This run uses the IHP SG13G2 PDK with a modified .lib file. The gates' delay, capacitance and power values were changed, so the results differ from those of the original IHP SG13G2. The other PDK files (.lef, .gds, wire RC) are unchanged.

==> src/rtl/io_port_pkg.sv <==
// Shared constants for io_port: register offsets and STATUS/CTRL bit positions.
package io_port_pkg;

  typedef enum logic [1:0] {
    IO_OFS_DATA   = 2'd0,
    IO_OFS_STATUS = 2'd1,
    IO_OFS_CTRL   = 2'd2
  } io_ofs_e;

  localparam int unsigned ST_TX_FULL  = 0;
  localparam int unsigned ST_TX_EMPTY = 1;
  localparam int unsigned ST_RX_FULL  = 2;
  localparam int unsigned ST_RX_EMPTY = 3;
  localparam int unsigned ST_WR_OVF   = 4;
  localparam int unsigned ST_RD_UNF   = 5;
  localparam int unsigned ST_TX_CNT   = 8;

  localparam int unsigned CT_TX_EN     = 0;
  localparam int unsigned CT_RX_CLR    = 1;
  localparam int unsigned CT_FLAG_CLR  = 2;
  localparam int unsigned CT_RX_IRQ_EN = 3;
  localparam int unsigned CT_TX_IRQ_EN = 4;

endpackage

==> src/rtl/io_port_fifo.sv <==
// Synchronous FIFO for io_port; a pop on a full FIFO frees the slot for a same-cycle push.
module io_fifo #(
  parameter int unsigned word_width = 16,
  parameter int unsigned PTR_W      = 2,
  parameter int unsigned FIFO_DEPTH = 4
) (
  input  logic                  clk,
  input  logic                  rst,
  input  logic                  push,
  input  logic                  pop,
  input  logic                  clr,
  input  logic [word_width-1:0] din,
  output logic [word_width-1:0] head,
  output logic                  full,
  output logic                  empty,
  output logic [PTR_W:0]        count
);

  logic [word_width-1:0] mem [FIFO_DEPTH];
  logic [PTR_W-1:0]      wr_ptr;
  logic [PTR_W-1:0]      rd_ptr;
  logic                  do_push;
  logic                  do_pop;

  assign empty   = (count == '0);
  assign full    = (count == (PTR_W+1)'(FIFO_DEPTH));
  assign do_pop  = pop & ~empty;
  assign do_push = push & (~full | do_pop);
  assign head    = mem[rd_ptr];

  // Storage carries no reset; head is only meaningful while non-empty.
  always_ff @(posedge clk) begin
    if (do_push && !clr) mem[wr_ptr] <= din;
  end

  always_ff @(posedge clk or negedge rst) begin
    if (!rst) begin
      wr_ptr <= '0;
      rd_ptr <= '0;
      count  <= '0;
    end else if (clr) begin
      wr_ptr <= '0;
      rd_ptr <= '0;
      count  <= '0;
    end else begin
      if (do_push) wr_ptr <= wr_ptr + 1'b1;
      if (do_pop)  rd_ptr <= rd_ptr + 1'b1;
      if (do_push != do_pop) count <= do_push ? count + 1'b1 : count - 1'b1;
    end
  end

endmodule

==> src/rtl/io_port.sv <==
// Bus-slave I/O port: DATA/STATUS/CTRL at IO_BASE..IO_BASE+2 fronting a TX and an RX FIFO.
// Define IO_PORT_IRQ_EN to add the registered irq output and the CTRL irq enables.
module io_port
  import io_port_pkg::*;
#(
  parameter int unsigned           word_width = 16,
  parameter logic [word_width-1:0] IO_BASE    = 16'hFF00,
  parameter int unsigned           FIFO_DEPTH = 4,
  parameter int unsigned           PTR_W      = 2
) (
  input  logic                  clk,
  input  logic                  rst,
  input  logic [word_width-1:0] addr,
  input  logic [word_width-1:0] bus_in,
  output logic [word_width-1:0] bus_out,
  input  logic                  io_oe,
  input  logic                  io_we,
  output logic [word_width-1:0] tx_data,
  output logic                  tx_valid,
  input  logic                  tx_ready,
  input  logic [word_width-1:0] rx_data,
  input  logic                  rx_valid,
  output logic                  rx_ready
`ifdef IO_PORT_IRQ_EN
  ,
  output logic                  irq
`endif
);

`ifdef IO_PORT_IRQ_EN
  localparam logic [word_width-1:0] CTRL_MASK = word_width'(5'h19);
`else
  localparam logic [word_width-1:0] CTRL_MASK = word_width'(5'h01);
`endif

  logic [word_width-1:0] ofs;
  io_ofs_e               sel;
  logic                  hit, rd_acc, wr_acc;
  logic [word_width-1:0] ctrl;
  logic                  wr_ovf, rd_unf;
  logic [word_width-1:0] status;

  logic                  tx_push, tx_pop, tx_full, tx_empty;
  logic [PTR_W:0]        tx_cnt;
  logic                  rx_push, rx_pop, rx_clr, rx_full, rx_empty;
  logic [word_width-1:0] rx_head;
  logic [PTR_W:0]        rx_cnt_unused;
  logic                  flag_clr;

  // Unsigned offset wraps for addresses below IO_BASE, so one compare covers both ends.
  assign ofs    = addr - IO_BASE;
  assign hit    = (io_oe | io_we) && (ofs < word_width'(3));
  assign sel    = io_ofs_e'(ofs[1:0]);
  assign wr_acc = hit & io_we;
  assign rd_acc = hit & io_oe & ~io_we;

  assign tx_push  = wr_acc && (sel == IO_OFS_DATA);
  assign tx_valid = ~tx_empty & ctrl[CT_TX_EN];
  assign tx_pop   = tx_valid & tx_ready;

  assign rx_pop   = rd_acc && (sel == IO_OFS_DATA) && !rx_empty;
  assign rx_ready = ~rx_full | rx_pop;
  assign rx_push  = rx_valid & rx_ready;
  assign rx_clr   = wr_acc && (sel == IO_OFS_CTRL) && bus_in[CT_RX_CLR];
  assign flag_clr = wr_acc && (sel == IO_OFS_CTRL) && bus_in[CT_FLAG_CLR];

  io_fifo #(.word_width(word_width), .PTR_W(PTR_W), .FIFO_DEPTH(FIFO_DEPTH)) u_tx_fifo (
    .clk   (clk),
    .rst   (rst),
    .push  (tx_push),
    .pop   (tx_pop),
    .clr   (1'b0),
    .din   (bus_in),
    .head  (tx_data),
    .full  (tx_full),
    .empty (tx_empty),
    .count (tx_cnt)
  );

  io_fifo #(.word_width(word_width), .PTR_W(PTR_W), .FIFO_DEPTH(FIFO_DEPTH)) u_rx_fifo (
    .clk   (clk),
    .rst   (rst),
    .push  (rx_push),
    .pop   (rx_pop),
    .clr   (rx_clr),
    .din   (rx_data),
    .head  (rx_head),
    .full  (rx_full),
    .empty (rx_empty),
    .count (rx_cnt_unused)
  );

  always_comb begin
    status                          = '0;
    status[ST_TX_CNT +: PTR_W+1]    = tx_cnt;
    status[ST_RD_UNF]               = rd_unf;
    status[ST_WR_OVF]               = wr_ovf;
    status[ST_RX_EMPTY]             = rx_empty;
    status[ST_RX_FULL]              = rx_full;
    status[ST_TX_EMPTY]             = tx_empty;
    status[ST_TX_FULL]              = tx_full;
  end

  // Zero-latency read mux; a combined read+write strobe is treated as a write only.
  always_comb begin
    bus_out = '0;
    if (rd_acc) begin
      case (sel)
        IO_OFS_DATA:   bus_out = rx_empty ? '0 : rx_head;
        IO_OFS_STATUS: bus_out = status;
        IO_OFS_CTRL:   bus_out = ctrl;
        default:       bus_out = '0;
      endcase
    end
  end

  always_ff @(posedge clk or negedge rst) begin
    if (!rst) begin
      ctrl   <= '0;
      wr_ovf <= 1'b0;
      rd_unf <= 1'b0;
    end else begin
      if (wr_acc && (sel == IO_OFS_CTRL)) ctrl <= bus_in & CTRL_MASK;
      if (flag_clr) begin
        wr_ovf <= 1'b0;
        rd_unf <= 1'b0;
      end else begin
        if (tx_push && tx_full && !tx_pop) wr_ovf <= 1'b1;
        if (rd_acc && (sel == IO_OFS_DATA) && rx_empty) rd_unf <= 1'b1;
      end
    end
  end

`ifdef IO_PORT_IRQ_EN
  always_ff @(posedge clk or negedge rst) begin
    if (!rst) irq <= 1'b0;
    else      irq <= (ctrl[CT_RX_IRQ_EN] & ~rx_empty) | (ctrl[CT_TX_IRQ_EN] & tx_empty);
  end
`endif

endmodule

==> config.mk <==
export PLATFORM = ihp-sg13g2
export DESIGN_NAME = io_port
export DESIGN_NICKNAME = d
export VERILOG_FILES = /design/src/rtl/io_port_pkg.sv /design/src/rtl/io_port_fifo.sv /design/src/rtl/io_port.sv
export SDC_FILE = /design/constraint.sdc
export NUM_CORES = 1
export LEC_CHECK = 0
export ABC_AREA = 0
export BUFFER_PORTS_ARGS = -buffer_cell sg13g2_buf_2
export CAP_MARGIN = 20
export CELL_PAD_IN_SITES_DETAIL_PLACEMENT = 0
export CELL_PAD_IN_SITES_GLOBAL_PLACEMENT = 1
export CORE_UTILIZATION = 50
export DETAILED_ROUTE_END_ITERATION = 10
export GPL_ROUTABILITY_DRIVEN = 0
export GPL_TIMING_DRIVEN = 0
export LIB_FILES = /design/modified/sg13g2_stdcell_typ_1p20V_25C.lib
export PLACE_DENSITY_LB_ADDON = 0.12
export RECOVER_POWER = 50
export SYNTH_ARGS = -nofsm -noshare
export SYNTH_HDL_FRONTEND = slang
export SYNTH_SLANG_ARGS = --single-unit
==> constraint.sdc <==
create_clock -name clk -period 1.35 [get_ports clk]
set_input_delay 0.135 -clock clk [delete_from_list [all_inputs] [get_ports clk]]
set_output_delay 0.135 -clock clk [all_outputs]
set_load 0.005 [all_outputs]
==> ihp-sg13g2_excerpts/config.mk <==
# Some lines of ihp-sg13g2/config.mk
# A value set with ?= is a default, which the design's own settings replace.
export DONT_USE_CELLS += \
sg13g2_lgcp_1 \
sg13g2_sighold \
sg13g2_slgcp_1 \
sg13g2_dfrbp_2
export CORE_MARGIN ?= 17.5
export PLACE_DENSITY ?= 0.65
export MIN_ROUTING_LAYER    ?= Metal2
export MAX_ROUTING_LAYER    ?= Metal5
==> ihp-sg13g2_excerpts/tech.lef <==
# Some lines of ihp-sg13g2/lef/sg13g2_tech.lef
LAYER Metal1
  TYPE ROUTING ;
  DIRECTION HORIZONTAL ;
  PITCH 0.42 ;
  WIDTH 0.16 ;
END Metal1
LAYER Metal2
  TYPE ROUTING ;
  DIRECTION VERTICAL ;
  PITCH 0.48 ;
  WIDTH 0.20 ;
END Metal2
LAYER Metal3
  TYPE ROUTING ;
  DIRECTION HORIZONTAL ;
  PITCH 0.42 ;
  WIDTH 0.20 ;
END Metal3
LAYER Metal4
  TYPE ROUTING ;
  DIRECTION VERTICAL ;
  PITCH 0.48 ;
  WIDTH 0.20 ;
END Metal4
LAYER Metal5
  TYPE ROUTING ;
  DIRECTION HORIZONTAL ;
  PITCH 0.42 ;
  WIDTH 0.20 ;
END Metal5
# Some lines of ihp-sg13g2/lef/sg13g2_stdcell.lef
SITE CoreSite
  CLASS CORE ;
  SIZE 0.48 BY 3.78 ;
END CoreSite
==> ihp-sg13g2_excerpts/setRC.tcl <==
# Some lines of ihp-sg13g2/setRC.tcl
# kohm/um and pF/um, for estimates until the routed wires are extracted.
set_layer_rc -layer Metal2 -resistance 2.53519E-03 -capacitance 1.69121E-04
set_layer_rc -layer Metal3 -resistance 1.54329E-03 -capacitance 1.82832E-04
set_layer_rc -layer Metal4 -resistance 6.31424E-04 -capacitance 1.66454E-04
set_layer_rc -layer Metal5 -resistance 6.84051E-04 -capacitance 8.57431E-05
set_wire_rc -signal -resistance 2.07259E-03 -capacitance 1.73072E-04
set_wire_rc -clock -resistance 2.48603E-03 -capacitance 1.44812E-04
==> ihp-sg13g2_excerpts/modified/cells.lib <==
/* modified .lib: these are not the original PDK's values */
/* Excerpt of the modified library that the flow read. Cells: for some kinds of gate, the type with
   the most instances after synthesis of the first run. Some cells of the worst setup path after
   synthesis of the first run are included. Some of that path's arcs have their delay table, with
   only the index points near the path's slews and loads. Where several tables fit an arc's edges,
   the slowest sets its delay; tables that set no delay on this path are left out. Further tables
   are examples, with their first few index points only. Everything else is left out. */
/* /design/modified/sg13g2_stdcell_typ_1p20V_25C.lib (modified) */
library (sg13g2_stdcell_typ_1p20V_25C) {
  delay_model : table_lookup;
  capacitive_load_unit (1,pf);
  leakage_power_unit : "1pW";
  time_unit : "1ns";
  voltage_unit : "1V";
  nom_voltage : 1.2;
  power_lut_template (POWER_7x7ds1) {
    variable_1 : input_transition_time;
    variable_2 : total_output_net_capacitance;
  }
  lu_table_template (TIMING_DELAY_7x7ds1) {
    variable_1 : input_net_transition;
    variable_2 : total_output_net_capacitance;
  }
  power_lut_template (passive_POWER_7x1ds1) {
    variable_1 : input_transition_time;
  }
  cell (sg13g2_a21oi_1) {
    area : 9.072;
    cell_leakage_power : 85.8578;
    pin (Y) {
      direction : "output";
      function : "!((A1*A2)+B1)";
      max_capacitance : 0.3;
      timing () {
        related_pin : "A1";
        timing_sense : negative_unate;
        timing_type : combinational;
        cell_rise (TIMING_DELAY_7x7ds1) {
          index_1 ("0.0186, 0.0966");
          index_2 ("0.001, 0.0234, 0.039");
          values ( \
            "0.027677, 0.105435, 0.158554", \
            "0.0428622, 0.124586, 0.177955" \
          );
        }
      }
    }
    pin (A1) {
      direction : "input";
      capacitance : 0.00322489;
      rise_capacitance : 0.00319493;
      fall_capacitance : 0.00325485;
    }
    pin (A2) {
      direction : "input";
      capacitance : 0.00326295;
      rise_capacitance : 0.00331253;
      fall_capacitance : 0.00321338;
    }
    pin (B1) {
      direction : "input";
      capacitance : 0.00307977;
      rise_capacitance : 0.00315522;
      fall_capacitance : 0.00300434;
    }
  }
  cell (sg13g2_and2_1) {
    area : 9.072;
    cell_leakage_power : 103.208;
    pin (X) {
      direction : "output";
      function : "(A*B)";
      max_capacitance : 0.3;
      timing () {
        related_pin : "A";
        timing_sense : positive_unate;
        timing_type : combinational;
        cell_rise (TIMING_DELAY_7x7ds1) {
          index_1 ("0.0186, 0.0966");
          index_2 ("0.001, 0.0234, 0.039");
          values ( \
            "0.0583418, 0.118872, 0.157331", \
            "0.0866687, 0.148056, 0.186447" \
          );
        }
      }
    }
    pin (A) {
      direction : "input";
      capacitance : 0.00294937;
      rise_capacitance : 0.00295147;
      fall_capacitance : 0.00294726;
    }
    pin (B) {
      direction : "input";
      capacitance : 0.0029419;
      rise_capacitance : 0.00300382;
      fall_capacitance : 0.00287998;
    }
  }
  cell (sg13g2_buf_8) {
    area : 23.5872;
    cell_leakage_power : 401.76;
    pin (X) {
      direction : "output";
      function : "A";
      max_capacitance : 2.4;
      timing () {
        related_pin : "A";
        timing_sense : positive_unate;
        timing_type : combinational;
        cell_rise (TIMING_DELAY_7x7ds1) {
          index_1 ("0.0186, 0.0966");
          index_2 ("0.001, 0.1872");
          values ( \
            "0.0497247, 0.114553", \
            "0.0833739, 0.149249" \
          );
        }
      }
      internal_power () {
        related_pin : "A";
        rise_power (POWER_7x7ds1) {
          index_1 ("0.0186, 0.0966, 0.174");
          index_2 ("0.001, 0.1872");
          values ( \
            "0.0542518, 0.0604565", \
            "0.0531831, 0.0574766", \
            "0.053851, 0.0565779" \
          );
        }
      }
    }
    pin (A) {
      direction : "input";
      capacitance : 0.0125917;
      rise_capacitance : 0.012802;
      fall_capacitance : 0.0123814;
    }
  }
  cell (sg13g2_dfrbpq_1) {
    area : 48.9888;
    cell_leakage_power : 377.782;
    pin (Q) {
      direction : "output";
      function : "IQ";
      max_capacitance : 0.3;
      timing () {
        related_pin : "CLK";
        timing_sense : non_unate;
        timing_type : rising_edge;
        cell_rise (TIMING_DELAY_7x7ds1) {
          index_1 ("0.0186, 0.0966");
          index_2 ("0.001, 0.0234, 0.039");
          values ( \
            "0.146933, 0.208263, 0.24898", \
            "0.18225, 0.24412, 0.284946" \
          );
        }
      }
    }
    pin (CLK) {
      direction : "input";
      capacitance : 0.0034898;
      rise_capacitance : 0.00374138;
      fall_capacitance : 0.00319628;
      internal_power () {
        rise_power (passive_POWER_7x1ds1) {
          index_1 ("0.0186, 0.0966");
          values ( \
            "0.00916884, 0.00884821" \
          );
        }
      }
    }
    pin (D) {
      direction : "input";
      capacitance : 0.00178872;
      rise_capacitance : 0.00177601;
      fall_capacitance : 0.00180145;
    }
    pin (RESET_B) {
      direction : "input";
      capacitance : 0.00640919;
      rise_capacitance : 0.0064217;
      fall_capacitance : 0.00639876;
    }
    ff (IQ,IQN) {
      clear : "RESET_B'";
      clocked_on : "CLK";
      next_state : "D";
    }
  }
  cell (sg13g2_inv_1) {
    area : 5.4432;
    cell_leakage_power : 22.0511;
    pin (Y) {
      direction : "output";
      function : "!(A)";
      max_capacitance : 0.3;
      timing () {
        related_pin : "A";
        timing_sense : negative_unate;
        timing_type : combinational;
        cell_rise (TIMING_DELAY_7x7ds1) {
          index_1 ("0.0186, 0.0966");
          index_2 ("0.001, 0.0234, 0.039");
          values ( \
            "0.0170687, 0.0704644, 0.106354", \
            "0.0330617, 0.105725, 0.143044" \
          );
        }
      }
    }
    pin (A) {
      direction : "input";
      capacitance : 0.00398576;
      rise_capacitance : 0.00405769;
      fall_capacitance : 0.00391384;
    }
  }
  cell (sg13g2_mux2_1) {
    area : 18.144;
    cell_leakage_power : 128.096;
    pin (X) {
      direction : "output";
      function : "(!S*A0)+(S*A1)";
      max_capacitance : 0.3;
      timing () {
        related_pin : "S";
        timing_sense : negative_unate;
        timing_type : combinational;
        when : "(A0 * !A1)";
        cell_fall (TIMING_DELAY_7x7ds1) {
          index_1 ("0.0186, 0.0966");
          index_2 ("0.001, 0.0234");
          values ( \
            "0.098411, 0.145326", \
            "0.122114, 0.168978" \
          );
        }
      }
      internal_power () {
        related_pin : "S";
        rise_power (POWER_7x7ds1) {
          index_1 ("0.0186, 0.0966");
          index_2 ("0.001, 0.0234, 0.039");
          values ( \
            "0.008986, 0.0093628, 0.00939002", \
            "0.00889558, 0.00925326, 0.00931108" \
          );
        }
      }
    }
    pin (A0) {
      direction : "input";
      capacitance : 0.00392058;
      rise_capacitance : 0.00398044;
      fall_capacitance : 0.00386069;
    }
    pin (A1) {
      direction : "input";
      capacitance : 0.0040673;
      rise_capacitance : 0.00412693;
      fall_capacitance : 0.00400767;
    }
    pin (S) {
      direction : "input";
      capacitance : 0.00712094;
      rise_capacitance : 0.00718619;
      fall_capacitance : 0.00705568;
    }
  }
  cell (sg13g2_nand2_1) {
    area : 7.2576;
    cell_leakage_power : 57.6844;
    pin (Y) {
      direction : "output";
      function : "!(A*B)";
      max_capacitance : 0.3;
    }
    pin (A) {
      direction : "input";
      capacitance : 0.00346312;
      rise_capacitance : 0.00351317;
      fall_capacitance : 0.00341306;
    }
    pin (B) {
      direction : "input";
      capacitance : 0.00357374;
      rise_capacitance : 0.00371524;
      fall_capacitance : 0.00343224;
    }
  }
  cell (sg13g2_nand4_1) {
    area : 10.8864;
    pin (Y) {
      direction : "output";
      function : "!(A*B*C*D)";
      max_capacitance : 0.3;
      timing () {
        related_pin : "D";
        timing_sense : negative_unate;
        timing_type : combinational;
        cell_fall (TIMING_DELAY_7x7ds1) {
          index_1 ("0.0186, 0.0966, 0.174");
          index_2 ("0.001, 0.0234");
          values ( \
            "0.058899, 0.185232", \
            "0.0772437, 0.205889", \
            "0.089815, 0.22254" \
          );
        }
      }
    }
    pin (A) {
      direction : "input";
      capacitance : 0.00344524;
      rise_capacitance : 0.00348296;
      fall_capacitance : 0.0034075;
    }
    pin (B) {
      direction : "input";
      capacitance : 0.00361241;
      rise_capacitance : 0.00372838;
      fall_capacitance : 0.00349643;
    }
    pin (C) {
      direction : "input";
      capacitance : 0.00363488;
      rise_capacitance : 0.0037661;
      fall_capacitance : 0.00350366;
    }
    pin (D) {
      direction : "input";
      capacitance : 0.00359921;
      rise_capacitance : 0.00374552;
      fall_capacitance : 0.0034529;
    }
  }
  cell (sg13g2_nor2_1) {
    area : 7.2576;
    cell_leakage_power : 54.7295;
    pin (Y) {
      direction : "output";
      function : "!(A+B)";
      max_capacitance : 0.3;
    }
    pin (A) {
      direction : "input";
      capacitance : 0.0040441;
      rise_capacitance : 0.0040062;
      fall_capacitance : 0.00408201;
    }
    pin (B) {
      direction : "input";
      capacitance : 0.00388235;
      rise_capacitance : 0.00398038;
      fall_capacitance : 0.0037843;
    }
  }
  cell (sg13g2_nor4_2) {
    area : 21.7728;
    pin (Y) {
      direction : "output";
      function : "!(A+B+C+D)";
      max_capacitance : 0.6;
      timing () {
        related_pin : "B";
        timing_sense : negative_unate;
        timing_type : combinational;
        cell_rise (TIMING_DELAY_7x7ds1) {
          index_1 ("0.0186, 0.0966");
          index_2 ("0.001, 0.0468");
          values ( \
            "0.0829936, 0.297343", \
            "0.102782, 0.318168" \
          );
        }
      }
    }
    pin (A) {
      direction : "input";
      capacitance : 0.00765931;
      rise_capacitance : 0.00757083;
      fall_capacitance : 0.00774778;
    }
    pin (B) {
      direction : "input";
      capacitance : 0.00760382;
      rise_capacitance : 0.00758075;
      fall_capacitance : 0.00762689;
    }
    pin (C) {
      direction : "input";
      capacitance : 0.00754384;
      rise_capacitance : 0.0075812;
      fall_capacitance : 0.00750648;
    }
    pin (D) {
      direction : "input";
      capacitance : 0.00736018;
      rise_capacitance : 0.00760584;
      fall_capacitance : 0.00711452;
    }
  }
  cell (sg13g2_o21ai_1) {
    area : 9.072;
    cell_leakage_power : 72.1848;
    pin (Y) {
      direction : "output";
      function : "!((A1+A2)*B1)";
      max_capacitance : 0.3;
      timing () {
        related_pin : "A1";
        timing_sense : negative_unate;
        timing_type : combinational;
        cell_rise (TIMING_DELAY_7x7ds1) {
          index_1 ("0.0186, 0.0966, 0.174");
          index_2 ("0.001, 0.0234");
          values ( \
            "0.043447, 0.145358", \
            "0.0619764, 0.166421", \
            "0.0740246, 0.184447" \
          );
        }
      }
    }
    pin (A1) {
      direction : "input";
      capacitance : 0.0034727;
      rise_capacitance : 0.00356811;
      fall_capacitance : 0.00337729;
    }
    pin (A2) {
      direction : "input";
      capacitance : 0.00344082;
      rise_capacitance : 0.00363337;
      fall_capacitance : 0.00324827;
    }
    pin (B1) {
      direction : "input";
      capacitance : 0.00330592;
      rise_capacitance : 0.00339861;
      fall_capacitance : 0.00321323;
    }
  }
  cell (sg13g2_or3_1) {
    area : 12.7008;
    cell_leakage_power : 41.4538;
    pin (X) {
      direction : "output";
      function : "(A+B+C)";
      max_capacitance : 0.3;
    }
    pin (A) {
      direction : "input";
      capacitance : 0.00293148;
      rise_capacitance : 0.00294344;
      fall_capacitance : 0.00291954;
    }
    pin (B) {
      direction : "input";
      capacitance : 0.00285622;
      rise_capacitance : 0.00289775;
      fall_capacitance : 0.00281469;
    }
    pin (C) {
      direction : "input";
      capacitance : 0.00271548;
      rise_capacitance : 0.00282431;
      fall_capacitance : 0.00260666;
    }
  }
  cell (sg13g2_or4_1) {
    area : 14.5152;
    pin (X) {
      direction : "output";
      function : "(A+B+C+D)";
      max_capacitance : 0.3;
      timing () {
        related_pin : "C";
        timing_sense : positive_unate;
        timing_type : combinational;
        cell_fall (TIMING_DELAY_7x7ds1) {
          index_1 ("0.0186, 0.0966");
          index_2 ("0.001, 0.0234");
          values ( \
            "0.106392, 0.161841", \
            "0.122794, 0.178652" \
          );
        }
      }
    }
    pin (A) {
      direction : "input";
      capacitance : 0.00292427;
      rise_capacitance : 0.00293915;
      fall_capacitance : 0.00290939;
    }
    pin (B) {
      direction : "input";
      capacitance : 0.00282178;
      rise_capacitance : 0.00286144;
      fall_capacitance : 0.00278213;
    }
    pin (C) {
      direction : "input";
      capacitance : 0.00278476;
      rise_capacitance : 0.00284237;
      fall_capacitance : 0.00272716;
    }
    pin (D) {
      direction : "input";
      capacitance : 0.00269199;
      rise_capacitance : 0.00280982;
      fall_capacitance : 0.00257415;
    }
  }
  cell (sg13g2_tiehi) {
    area : 7.2576;
    cell_leakage_power : 34.259;
    pin (L_HI) {
      direction : "output";
      function : "1";
    }
  }
  cell (sg13g2_xnor2_1) {
    area : 14.5152;
    cell_leakage_power : 79.8545;
    pin (Y) {
      direction : "output";
      function : "!(A^B)";
      max_capacitance : 0.3;
      timing () {
        related_pin : "A";
        timing_sense : non_unate;
        timing_type : combinational;
        cell_rise (TIMING_DELAY_7x7ds1) {
          index_1 ("0.0186, 0.0966, 0.174");
          index_2 ("0.001, 0.0234, 0.039");
          values ( \
            "0.0495005, 0.169638, 0.251476", \
            "0.0745634, 0.198911, 0.28108", \
            "0.090133, 0.224194, 0.307073" \
          );
        }
      }
    }
    pin (A) {
      direction : "input";
      capacitance : 0.00798294;
      rise_capacitance : 0.00803007;
      fall_capacitance : 0.00793581;
    }
    pin (B) {
      direction : "input";
      capacitance : 0.0072254;
      rise_capacitance : 0.00725565;
      fall_capacitance : 0.00719515;
    }
  }
}
The following results are with the modified .lib, not the original.
; ---- Use of the excerpt's cells after synthesis of the first run
[synth_cell_usage]
columns = lib_cell, count, total_area_um2
row1 = dfrbpq_1, 145, 7103.4
row2 = mux2_1, 131, 2376.9
row3 = inv_1, 16, 87.1
row4 = nand2_1, 15, 108.9
row5 = nor2_1, 15, 108.9
row6 = a21oi_1, 10, 90.7
row7 = and2_1, 10, 90.7
row8 = buf_8, 9, 212.3
row9 = xnor2_1, 7, 101.6
row10 = o21ai_1, 7, 63.5
row11 = nand4_1, 6, 65.3
row12 = nor4_2, 4, 87.1
row13 = or3_1, 2, 25.4
row14 = or4_1, 1, 14.5
row15 = tiehi, 1, 7.3
row16 = types not in the excerpt (21), 104, 2195.1
row17 = total, 483, 12738.6

; ---- Slew, load and delay along the worst setup path after synthesis of the first run
; Ideal clock, no wire load.
[synth_path_start]
path_kind = input to register
input_arrival_ns = 0.1350
[synth_arcs]
columns = lib_cell, pins, edge_in_out, input_transition_ns, fanout, load_cap_pF, cell_delay_ns, out_arrival_ns
row1 = nand4_1, D -> Y, rise -> fall, 0.0000, 1, 0.0027, 0.0642, 0.1992
row2 = or4_1, C -> X, fall -> fall, 0.0484, 1, 0.0124, 0.1409, 0.3401
row3 = buf_8, A -> X, fall -> fall, 0.0461, 9, 0.0527, 0.0841, 0.4242
row4 = nor4_2, B -> Y, fall -> rise, 0.0319, 4, 0.0185, 0.1682, 0.5924
row5 = nor2b_2, B_N -> Y, rise -> rise, 0.1692, 2, 0.0066, 0.1225, 0.7149
row6 = nor2b_2, B_N -> Y, rise -> rise, 0.0427, 1, 0.0128, 0.0977, 0.8126
row7 = buf_8, A -> X, rise -> rise, 0.0636, 7, 0.0686, 0.0929, 0.9054
row8 = buf_16, A -> X, rise -> rise, 0.0433, 10, 0.0719, 0.0730, 0.9784
row9 = mux2_1, S -> X, rise -> fall, 0.0291, 1, 0.0018, 0.1033, 1.0817
[synth_capture]
t_arrival_ns = 1.0817
required_ns = 1.2384
setup_slack_ns = 0.1567

The following results are with the modified .lib, not the original.
==> impl_metrics.py, run 1 <==
metrics = {
    "layout": {
        "area_delta_synth_final_pct": 36.6,
        "drive_gt1_share_pct": 27.4,
        "nets": 876,
        "layout.cells.non_filler": 835,
        "diodes": 0,
        "post-route-util_pct": 70.7,
    },
    "floorplan": {
        "die-area_um2": 37900,
        "die_y_um": 195,
        "nWellTaps": 0,
        "die_x_um": 195,
        "core_um2": 24600,
        "io_pins": 88,
        "initial_core_util_pct": 51.7,
        "rows": 41,
    },
    "grt": {
        "grt_max_degree": 17,
        "antenna_found_initial": 0,
        "grt_pass1_wl_um": 36100,
        "grt_overflow_total": 0,
        "grt_pass1_vias": 5200,
        "grt_usage_pct": 8.31,
    },
    "yosys": {
        "ys.flop_type": "dfrbpq_1",
        "ys_seq_elements": 145,
        "netlist_instances": 483,
        "yosysTopAreaCell": "dfrbpq_1",
        "yosys-top-cells-area": "dfrbpq_1 (56%), mux2_1 (19%), mux4_1 (9.6%)",
        "yosys.area_share.simple_pct": 6.55,
        "synth_warnings": 1,
        "synth_compound_area_share_pct": 2.30,
        "syn-cell-area_um2": 12700,
        "muxShareOfSynthArea_pct": 28.2,
        "synth_area_per_cell_um2": 26.4,
        "synth_top_area_share_pct": 55.8,
        "synth.distinct_cells": 36,
        "synth_xor_area_share_pct": 1.25,
        "synth_comb_area_leader": "multiplexers",
        "seq_area_frac_synth_pct": 55.8,
    },
    "min_path": {
        "holdPathStages": 5,
        "hold_path_class": "input pin to flip-flop",
    },
    "worst_setup_path": {
        "worstPathRequired_ps": 1220,
        "arrival_ps": 1180,
        "cp_max_fo": 8,
        "rr_worst_depth": 11,
        "endpoint_kind": "output pin",
        "crit_type": "input pin to output pin",
        "startpoint_type": "input pin",
    },
    "timing": {
        "period_needed_ps": 1310,
        "drv_fanout": 1,
        "worst_pin_slew_ps": 333,
        "rsz0062_at_grt": "true",
        "max_freq_mhz": 763,
        "max_slew_margin_pct": 86.7,
        "min_period_over_period_pct": 97.1,
        "fin_tns_setup_ps": 0,
        "setup_viol": 0,
        "drv_slew": 0,
        "hold_viol": 0,
        "fin_worst_skew_ps": 7.74,
        "postLayoutSetupSlackWorst_ps": 39.0,
    },
    "placed_design": {
        "pre_cts_ws_ps": -562,
        "port_buffers": 87,
        "dpl.cell_count": 719,
        "hpwl_um": 16300,
    },
    "clocking": {
        "clock_sinks": 145,
        "clk_pin_slew_ps": 20,
        "cts_root_buf": "buf_8",
        "cts_inserted_buffers": 49,
        "clk_latency_ps": 380,
        "cts_tree": "done",
        "cts.htree.levels": 5,
        "clk_path_buf_depth": 3,
    },
    "routing": {
        "wirelength_um": 23300,
        "wl_metal2_um": 13900,
        "dr_wl_metal4_um": 251,
        "wl_metal3_um": 9150,
        "via_per_inst": 5.63,
        "wl_per_cell_um": 27.9,
        "drt_iter0_markers": 180,
        "ant_nets": 0,
        "drcViolationCount": 0,
        "drt_first_pass_iters": 4,
        "vias": 4697,
    },
    "pwr": {
        "p_total_mw": 16.1,
        "leakagePower_nw": 371,
        "irDropWorstVdd_mv": 10.4,
        "power_density_nw_per_um2": 922,
    },
    "flow_run": {
        "drv_cap": 0,
    },
    "run_status": {
        "status": "finished, violations left",
        "violations": "fanout limit",
    },
}
[final timing paths]
| path | startpoint | to | slack, ps |
|---|---|---|---|
| hold / removal | io_oe | rd_unf | 60 |
| max in group asynchronous | rst | ctrl[0] | 720 |
| min in group asynchronous | rst | u_tx_fifo.wr_ptr[1] | 310 |
| hold reg to reg | rd_unf | rd_unf | 250 |
| setup / recovery | addr[15] | bus_out[8] | 40 |
| setup reg to reg | u_tx_fifo.count[1] | u_tx_fifo.mem[1][4] | 50 |
[worst max-delay path, cell delays in order]
cell and delay, ps:
buf_2 50, nand4_1 70, or4_1 150, buf_8 70
buf_2 130, nor4_2 190, buf_2 140, buf_8 90
a22oi_1 50, inv_2 40, buf_2 60
[cells in the final DEF, fill, tap and decap left out, types with 9 or more instances in the layout]
master | netlist | routed
a22oi_1 | 9 | 9
buf_16 | 6 | 27
buf_4 | 3 | 9
dlygate4sd3_1 | 0 | 38
mux4_1 | 32 | 32
nand2_1 | 15 | 13
mux2_1 | 131 | 131
buf_8 | 9 | 51
inv_1 | 16 | 14
a21oi_1 | 10 | 11
buf_2 | 7 | 116
dfrbpq_2 | 0 | 9
tiehi | 1 | 128
dfrbpq_1 | 145 | 136
nor2_1 | 15 | 15
buf_1 | 9 | 18
and2_1 | 10 | 10
[flip-flops by register name, summed over array words and instances (netlist names)]
signal / cells
u_rx_fifo.mem: 64
u_tx_fifo.mem: 64
u_rx_fifo.count: 3
u_tx_fifo.count: 3
u_rx_fifo.rd_ptr: 2
u_rx_fifo.wr_ptr: 2
u_tx_fifo.rd_ptr: 2
u_tx_fifo.wr_ptr: 2
ctrl: 1
rd_unf: 1
wr_ovf: 1
[kinds of logic after synthesis]
kind of cell    count (synthesis)
compound gates                 29
simple gates                   84
flops                         145
buf+inv                        50
xor+xnor                       11
mux                           163
other cells                     1
[synth_stat cells, types with 9 or more instances]
library cell / instances
buf_1: 9
mux4_1: 32
dfrbpq_1: 145
buf_8: 9
nor2_1: 15
a21oi_1: 10
and2_1: 10
nand2_1: 15
a22oi_1: 9
inv_1: 16
mux2_1: 131
[where the power goes]
group / internal (mW) / total [mW] / switching, mW
clock: 5.50 / 7.44 / 1.94
combinational: 1.38 / 2.13 / 0.747
sequential: 6.02 / 6.48 / 0.458
total: 12.9 / 16.1 / 3.15
[stage by stage]
stage          hold WS, ps  area (um2)
6_report              62.6       17400
5_1_grt               49.9       17400
4_1_cts               39.0       17300
3_5_place_dp           247       14600
3_3_place_gp           251       14400
2_1_floorplan          226       13700
[layer usage]
metal   part of all wire [%]  vias up  track usage [%]
Metal2                    60     2165             22.5
Metal4                   1.1        2           0.0695
Metal5                 0.026        -                0
Metal3                    39       52             11.9
Metal1                     -     2478                -
[cell type report]
type                       count  area [um2]
clock buffer                  64        1640
sequential                   145        7120
tie                          128         929
multi-input combinational    287        4900
buffer                        28         664
inverter                      16        90.7
timing repair buffer         167        2060
fill                        1012        7220
[timing repair]
item | in CTS | in global routing
setup endpoints to repair | 102 | 99
hold endpoints to repair | 135 | 0
resized for setup | 63 | 14
pin swaps | 8 | 6
hold buffers | 38 | 0
setup buffers | 15 | 6
cloned | 0 | 0
Note: power is estimated with default switching activity, not from simulation.
==> inputs of run 2 (changes only) <==
- clock period: 1.35 -> 1.4 ns (I/O delays scaled with it)
The following results are with the modified .lib, not the original.
==> run 2 against run 1 <==
The flow still finishes with violations (fanout limit). Register-to-register slack better by 40 ps. Clock skew shrank 1.8 ps. Critical path depth decreased by 4. Largest cell class unchanged. Largest power group unchanged.
==> impl_metrics.py, run 2 (synthesis results as in run 1) <==
metrics = {
    "clocking": {
        "cts_root_buf": "buf_8",
        "cts_inserted_buffers": 49,
        "cts_tree": "done",
        "clk_path_buf_depth": 3,
        "clk_latency_ps": 380,
        "clock_sinks": 145,
        "cts.htree.levels": 5,
        "clk_pin_slew_ps": 20,
    },
    "layout": {
        "post-route-util_pct": 70.6,
        "nets": 881,
        "reg.largest.list": "u_rx_fifo.mem (64), u_tx_fifo.mem (64)",
        "final_cell_mix": "dfrbpq_1 (139), mux2_1 (131), tiehi (128)",
        "n_fill_cell": 1009,
        "area_delta_synth_final_pct": 36.4,
        "diodes": 0,
        "final_common_cell": "dfrbpq_1",
        "drive_gt1_share_pct": 26.9,
    },
    "worst_setup_path": {
        "rr_worst_depth": 11,
        "crit_type": "flip-flop to output pin",
        "arrival_ps": 1220,
        "startpoint_type": "flip-flop",
        "worstPathRequired_ps": 1260,
        "endpoint_kind": "output pin",
        "cp_max_fo": 5,
    },
    "routing": {
        "wl_metal2_um": 13400,
        "top_layer_used": "Metal4",
        "drt_iter0_markers": 171,
        "wirelength_um": 23100,
        "wl_per_cell_um": 27.5,
        "drt_first_pass_iters": 4,
        "wl_metal3_um": 9120,
        "via_per_inst": 5.61,
        "drcViolationCount": 0,
        "dr_wl_metal4_um": 643,
        "ant_nets": 0,
        "vias": 4710,
    },
    "floorplan": {
        "nWellTaps": 0,
        "rows": 41,
        "core_um2": 24600,
        "die_x_um": 195,
        "io_pins": 88,
        "initial_core_util_pct": 51.7,
        "die_y_um": 195,
        "die-area_um2": 37900,
    },
    "placed_design": {
        "hpwl_um": 16300,
        "port_buffers": 87,
    },
    "pwr": {
        "leakagePower_nw": 372,
        "irDropWorstVdd_mv": 9.79,
        "power_density_nw_per_um2": 893,
    },
    "grt": {
        "grt_pass1_wl_um": 35700,
        "grt_max_degree": 17,
        "grt_pass1_vias": 5166,
        "grt_overflow_total": 0,
        "grt_usage_pct": 8.23,
        "antenna_found_initial": 0,
    },
    "timing": {
        "max_slew_margin_pct": 86.7,
        "fin_tns_setup_ps": 0,
        "min_period_over_period_pct": 97.1,
        "worst_pin_slew_ps": 334,
        "max_freq_mhz": 736,
        "drv_slew": 0,
        "rsz0062_at_grt": "true",
        "period_needed_ps": 1360,
        "hold_viol": 0,
        "hold_ws_ps": 70.5,
        "fin_worst_skew_ps": 5.97,
        "drv_fanout": 1,
        "setup_viol": 0,
    },
    "run_status": {
        "violations": "fanout limit",
        "status": "finished, violations left",
    },
    "flow_run": {
        "drv_cap": 0,
    },
    "min_path": {
        "hold_path_class": "input pin to flip-flop",
        "holdPathStages": 5,
    },
}
run 2: cell count changes in the layout (fill, tap and decap cells not counted), sizes merged:
cell,delta
buf,+5
run 2: critical path: stages (launching register included):
cell	delay, ps
dfrbpq_2	180
buf_8	70
nor3_2	40
nor4_2	170
buf_2	130
buf_2	90
and2_1	80
buf_2	70
run 2: path summary, 6_finish.rpt:
check / startpoint / end / slack [ps]
max in group asynchronous: rst / u_tx_fifo.rd_ptr[0] / 750
setup reg to reg: u_tx_fifo.count[1] / u_tx_fifo.mem[2][7] / 90
min in group asynchronous: rst / u_tx_fifo.wr_ptr[1] / 320
hold / removal: io_oe / rd_unf / 70
setup / recovery: u_rx_fifo.count[1] / bus_out[6] / 40
hold reg to reg: rd_unf / rd_unf / 250
run 2: area by class of cell:
type                       instances  area (um2)  share of cell area (%)
inverter                          16        90.7                   0.522
buffer                            31         682                    3.93
sequential                       145        7110                    40.9
multi-input combinational        287        4910                    28.2
timing repair buffer             169        2010                    11.6
clock buffer                      64        1640                    9.44
tie                              128         929                    5.35
run 2: where the power goes:
group	total, mW	internal [mW]	switching, mW
clock	7.17	5.30	1.87
sequential	6.25	5.81	0.436
combinational	2.10	1.37	0.730
run 2: per-layer routing:
| layer | GRT usage, % | up-vias |
|---|---|---|
| Metal4 | 0.0811 | 0 |
| Metal2 | 22.2 | 2148 |
| Metal1 | - | 2489 |
| Metal3 | 11.8 | 73 |
| Metal5 | 0 | - |
run 2: what timing repair did:
item                                   in CTS  in global routing
endpoints found under the hold margin     135                  0
setup buffers                               7                 15
hold buffers                               38                  0
gates resized for setup                    53                 16
setup endpoints to repair                  97                 86
pin swaps                                   3                  4
run 2: per-stage QoR:
| stage | setup slack [ps] | instance area [um2] | power, mW | instances |
|---|---|---|---|---|
| 3_5_place_dp | -517 | 14600 | 8.20 | 719 |
| 2_1_floorplan | 202 | 13700 | 7.71 | 610 |
| 4_1_cts | -3.77 | 17200 | 15.5 | 825 |
| 5_1_grt | -35.5 | 17400 | 16.0 | 840 |
| 3_3_place_gp | -46.4 | 14400 | 8.07 | 697 |
| 6_report | 41.1 | 17400 | 15.5 | 840 |
==> inputs of run 3 (changes only) <==
- CELL_PAD_IN_SITES_DETAIL_PLACEMENT: 0 -> 2
- CELL_PAD_IN_SITES_GLOBAL_PLACEMENT: 1 -> 2
- CORE_MARGIN: default -> 18
- CORE_UTILIZATION: 50 -> 44
The following results are with the modified .lib, not the original.
==> run 3 against run 2 <==
The flow still finishes with violations (fanout limit). Global-route usage is 0.86 points higher. Die area is 12% higher. Count of clock-buffer cells in the layout stayed put. Power is 2.0% higher. Utilization is 8.7 points lower. Via count is 6.5% higher. Register-to-register slack worse by 30 ps. Critical path depth is 1 higher. Largest cell class unchanged. Sequential cell count stayed put.
==> impl_metrics.py, run 3 (synthesis results as in run 1) <==
metrics = {
    "floorplan": {
        "core_um2": 28200,
        "die_x_um": 206,
        "die_y_um": 206,
        "die-area_um2": 42500,
        "io_pins": 88,
        "initial_core_util_pct": 45.2,
        "nWellTaps": 0,
        "rows": 44,
    },
    "worst_setup_path": {
        "startpoint_type": "flip-flop",
        "endpoint_kind": "output pin",
        "crit_chain": "buf_8, buf_16, buf_16, buf_16, mux4_1, a22oi_1, inv_1, buf_2",
        "crit_path_max_incr_delay_ps": 180,
        "rrSetupSlack_ps": 60,
        "worstPathRequired_ps": 1260,
        "cpMostUsedCell": "buf_16",
        "arrival_ps": 1220,
        "cp_max_fo": 8,
        "critPathSlowestCell": "dfrbpq_2",
        "crit_buf_inv": 6,
        "cpLargestDelayFamily": "buffers and inverters",
        "crit_type": "flip-flop to output pin",
    },
    "pwr": {
        "irDropWorstVdd_mv": 38.7,
        "seq_power_share_pct": 39.9,
        "p_total_mw": 15.8,
        "switchingPower_mw": 3.35,
        "leakagePower_nw": 490,
        "p_clk_share_pct": 45.9,
        "swShare_pct": 21.2,
        "p_comb_share_pct": 14.1,
        "internal_power_mw": 12.5,
        "power_density_nw_per_um2": 908,
    },
    "routing": {
        "wl_per_cell_um": 35.2,
        "drcViolationCount": 0,
        "wl_metal3_um": 10900,
        "dr_wl_metal4_um": 477,
        "ant_nets": 0,
        "wirelength_um": 29600,
        "wl_metal2_um": 18300,
        "vias": 5017,
        "drt_first_pass_iters": 4,
        "drt_iter0_markers": 213,
        "via_per_inst": 5.95,
    },
    "timing": {
        "min_period_over_period_pct": 97.1,
        "drv_fanout": 1,
        "max_freq_mhz": 736,
        "rsz0062_at_grt": "true",
        "drv_slew": 0,
        "max_slew_margin_pct": 87.6,
        "hold_ws_ps": 19.3,
        "worst_pin_slew_ps": 311,
        "hold_viol": 0,
        "period_needed_ps": 1360,
        "setup_viol": 0,
        "fin_tns_setup_ps": 0,
        "fin_worst_skew_ps": 8.49,
    },
    "clocking": {
        "clock_sinks": 145,
        "cts_tree": "done",
        "cts_root_buf": "buf_8",
        "clk_path_buf_depth": 3,
        "cts_inserted_buffers": 49,
        "clk_pin_slew_ps": 20,
        "cts.htree.levels": 5,
        "clk_latency_ps": 390,
    },
    "placed_design": {
        "hpwl_um": 18700,
        "port_buffers": 87,
    },
    "layout": {
        "final_cell_mix": "dfrbpq_1 (136), mux2_1 (131), tiehi (128)",
        "diodes": 0,
        "reg.largest.list": "u_rx_fifo.mem (64), u_tx_fifo.mem (64)",
        "drive_gt1_share_pct": 26.8,
        "area_delta_synth_final_pct": 36.8,
        "nets": 884,
        "final_common_cell": "dfrbpq_1",
        "post-route-util_pct": 61.8,
    },
    "grt": {
        "grt_pass1_vias": 5512,
        "grt_pass1_wl_um": 43200,
        "grt_usage_pct": 9.09,
        "grt_max_degree": 17,
        "grt_overflow_total": 0,
        "antenna_found_initial": 0,
    },
    "min_path": {
        "hold_path_class": "input pin to flip-flop",
    },
    "run_status": {
        "status": "finished, violations left",
        "violations": "fanout limit",
    },
    "flow_run": {
        "drv_cap": 0,
    },
}
[run 3: cell count changes in the layout (fill, tap and decap cells not counted), sizes merged]
cell	before	now
dlygate4sd3	38	36
buf	226	231
[run 3: routing by layer]
metal	up-vias	global-route usage (%)	share of wire, %
Metal2	2444	25.5	62
Metal3	66	12.3	37
Metal1	2503	-	-
Metal4	4	0.0734	1.6
Metal5	-	0	0.034
[run 3: stage by stage]
stage	area [um2]	setup slack [ps]	instances
after floorplan	13700	202	610
final	17400	41.1	843
after CTS	17300	-3.65	830
after detailed placement	14600	-504	719
after global routing	17400	-42.0	843
after global placement	14400	-95.7	697
[run 3: layout make-up]
| cell class | instances | area (um2) |
|---|---|---|
| repair buffers | 174 | 2060 |
| plain buffers | 29 | 693 |
| fillers | 1436 | 10800 |
| flip-flops and latches | 145 | 7120 |
| tie cells | 128 | 929 |
| inverters | 16 | 87.1 |
| multi-input cells | 287 | 4900 |
| clock buffers | 64 | 1640 |
[run 3: worst paths after layout]
path,end,from,cells after the start
setup / recovery,bus_out[9],u_rx_fifo.rd_ptr[0],8
hold / removal,rd_unf,addr[1],3
setup reg to reg,u_rx_fifo.mem[2][8],u_rx_fifo.count[0],10
hold reg to reg,rd_unf,rd_unf,2
max in group asynchronous,u_tx_fifo.count[2],rst,4
min in group asynchronous,u_tx_fifo.rd_ptr[1],rst,2
[run 3: tightest hold or removal path, cell delays in order]
cell	delay, ps
buf_2	100
nand3_1	70
nor2b_1	60
[run 3: what timing repair did]
action,CTS,global route
hold buffers,36,0
pin swaps,7,7
setup buffers,14,16
endpoints found under the hold margin,133,0
endpoints found under the setup margin,101,73
gates resized for setup,61,16
[run 3: power by group through the flow]
stage                     combinational (mW)  clock [mW]  sequential, mW
after floorplan                         1.57           0            6.14
after global placement                  1.85           0            6.23
after detailed placement                1.96           0            6.29
after CTS                               2.16        7.26            6.28
after global routing                    2.38        7.51            6.38
final                                   2.23        7.27            6.32
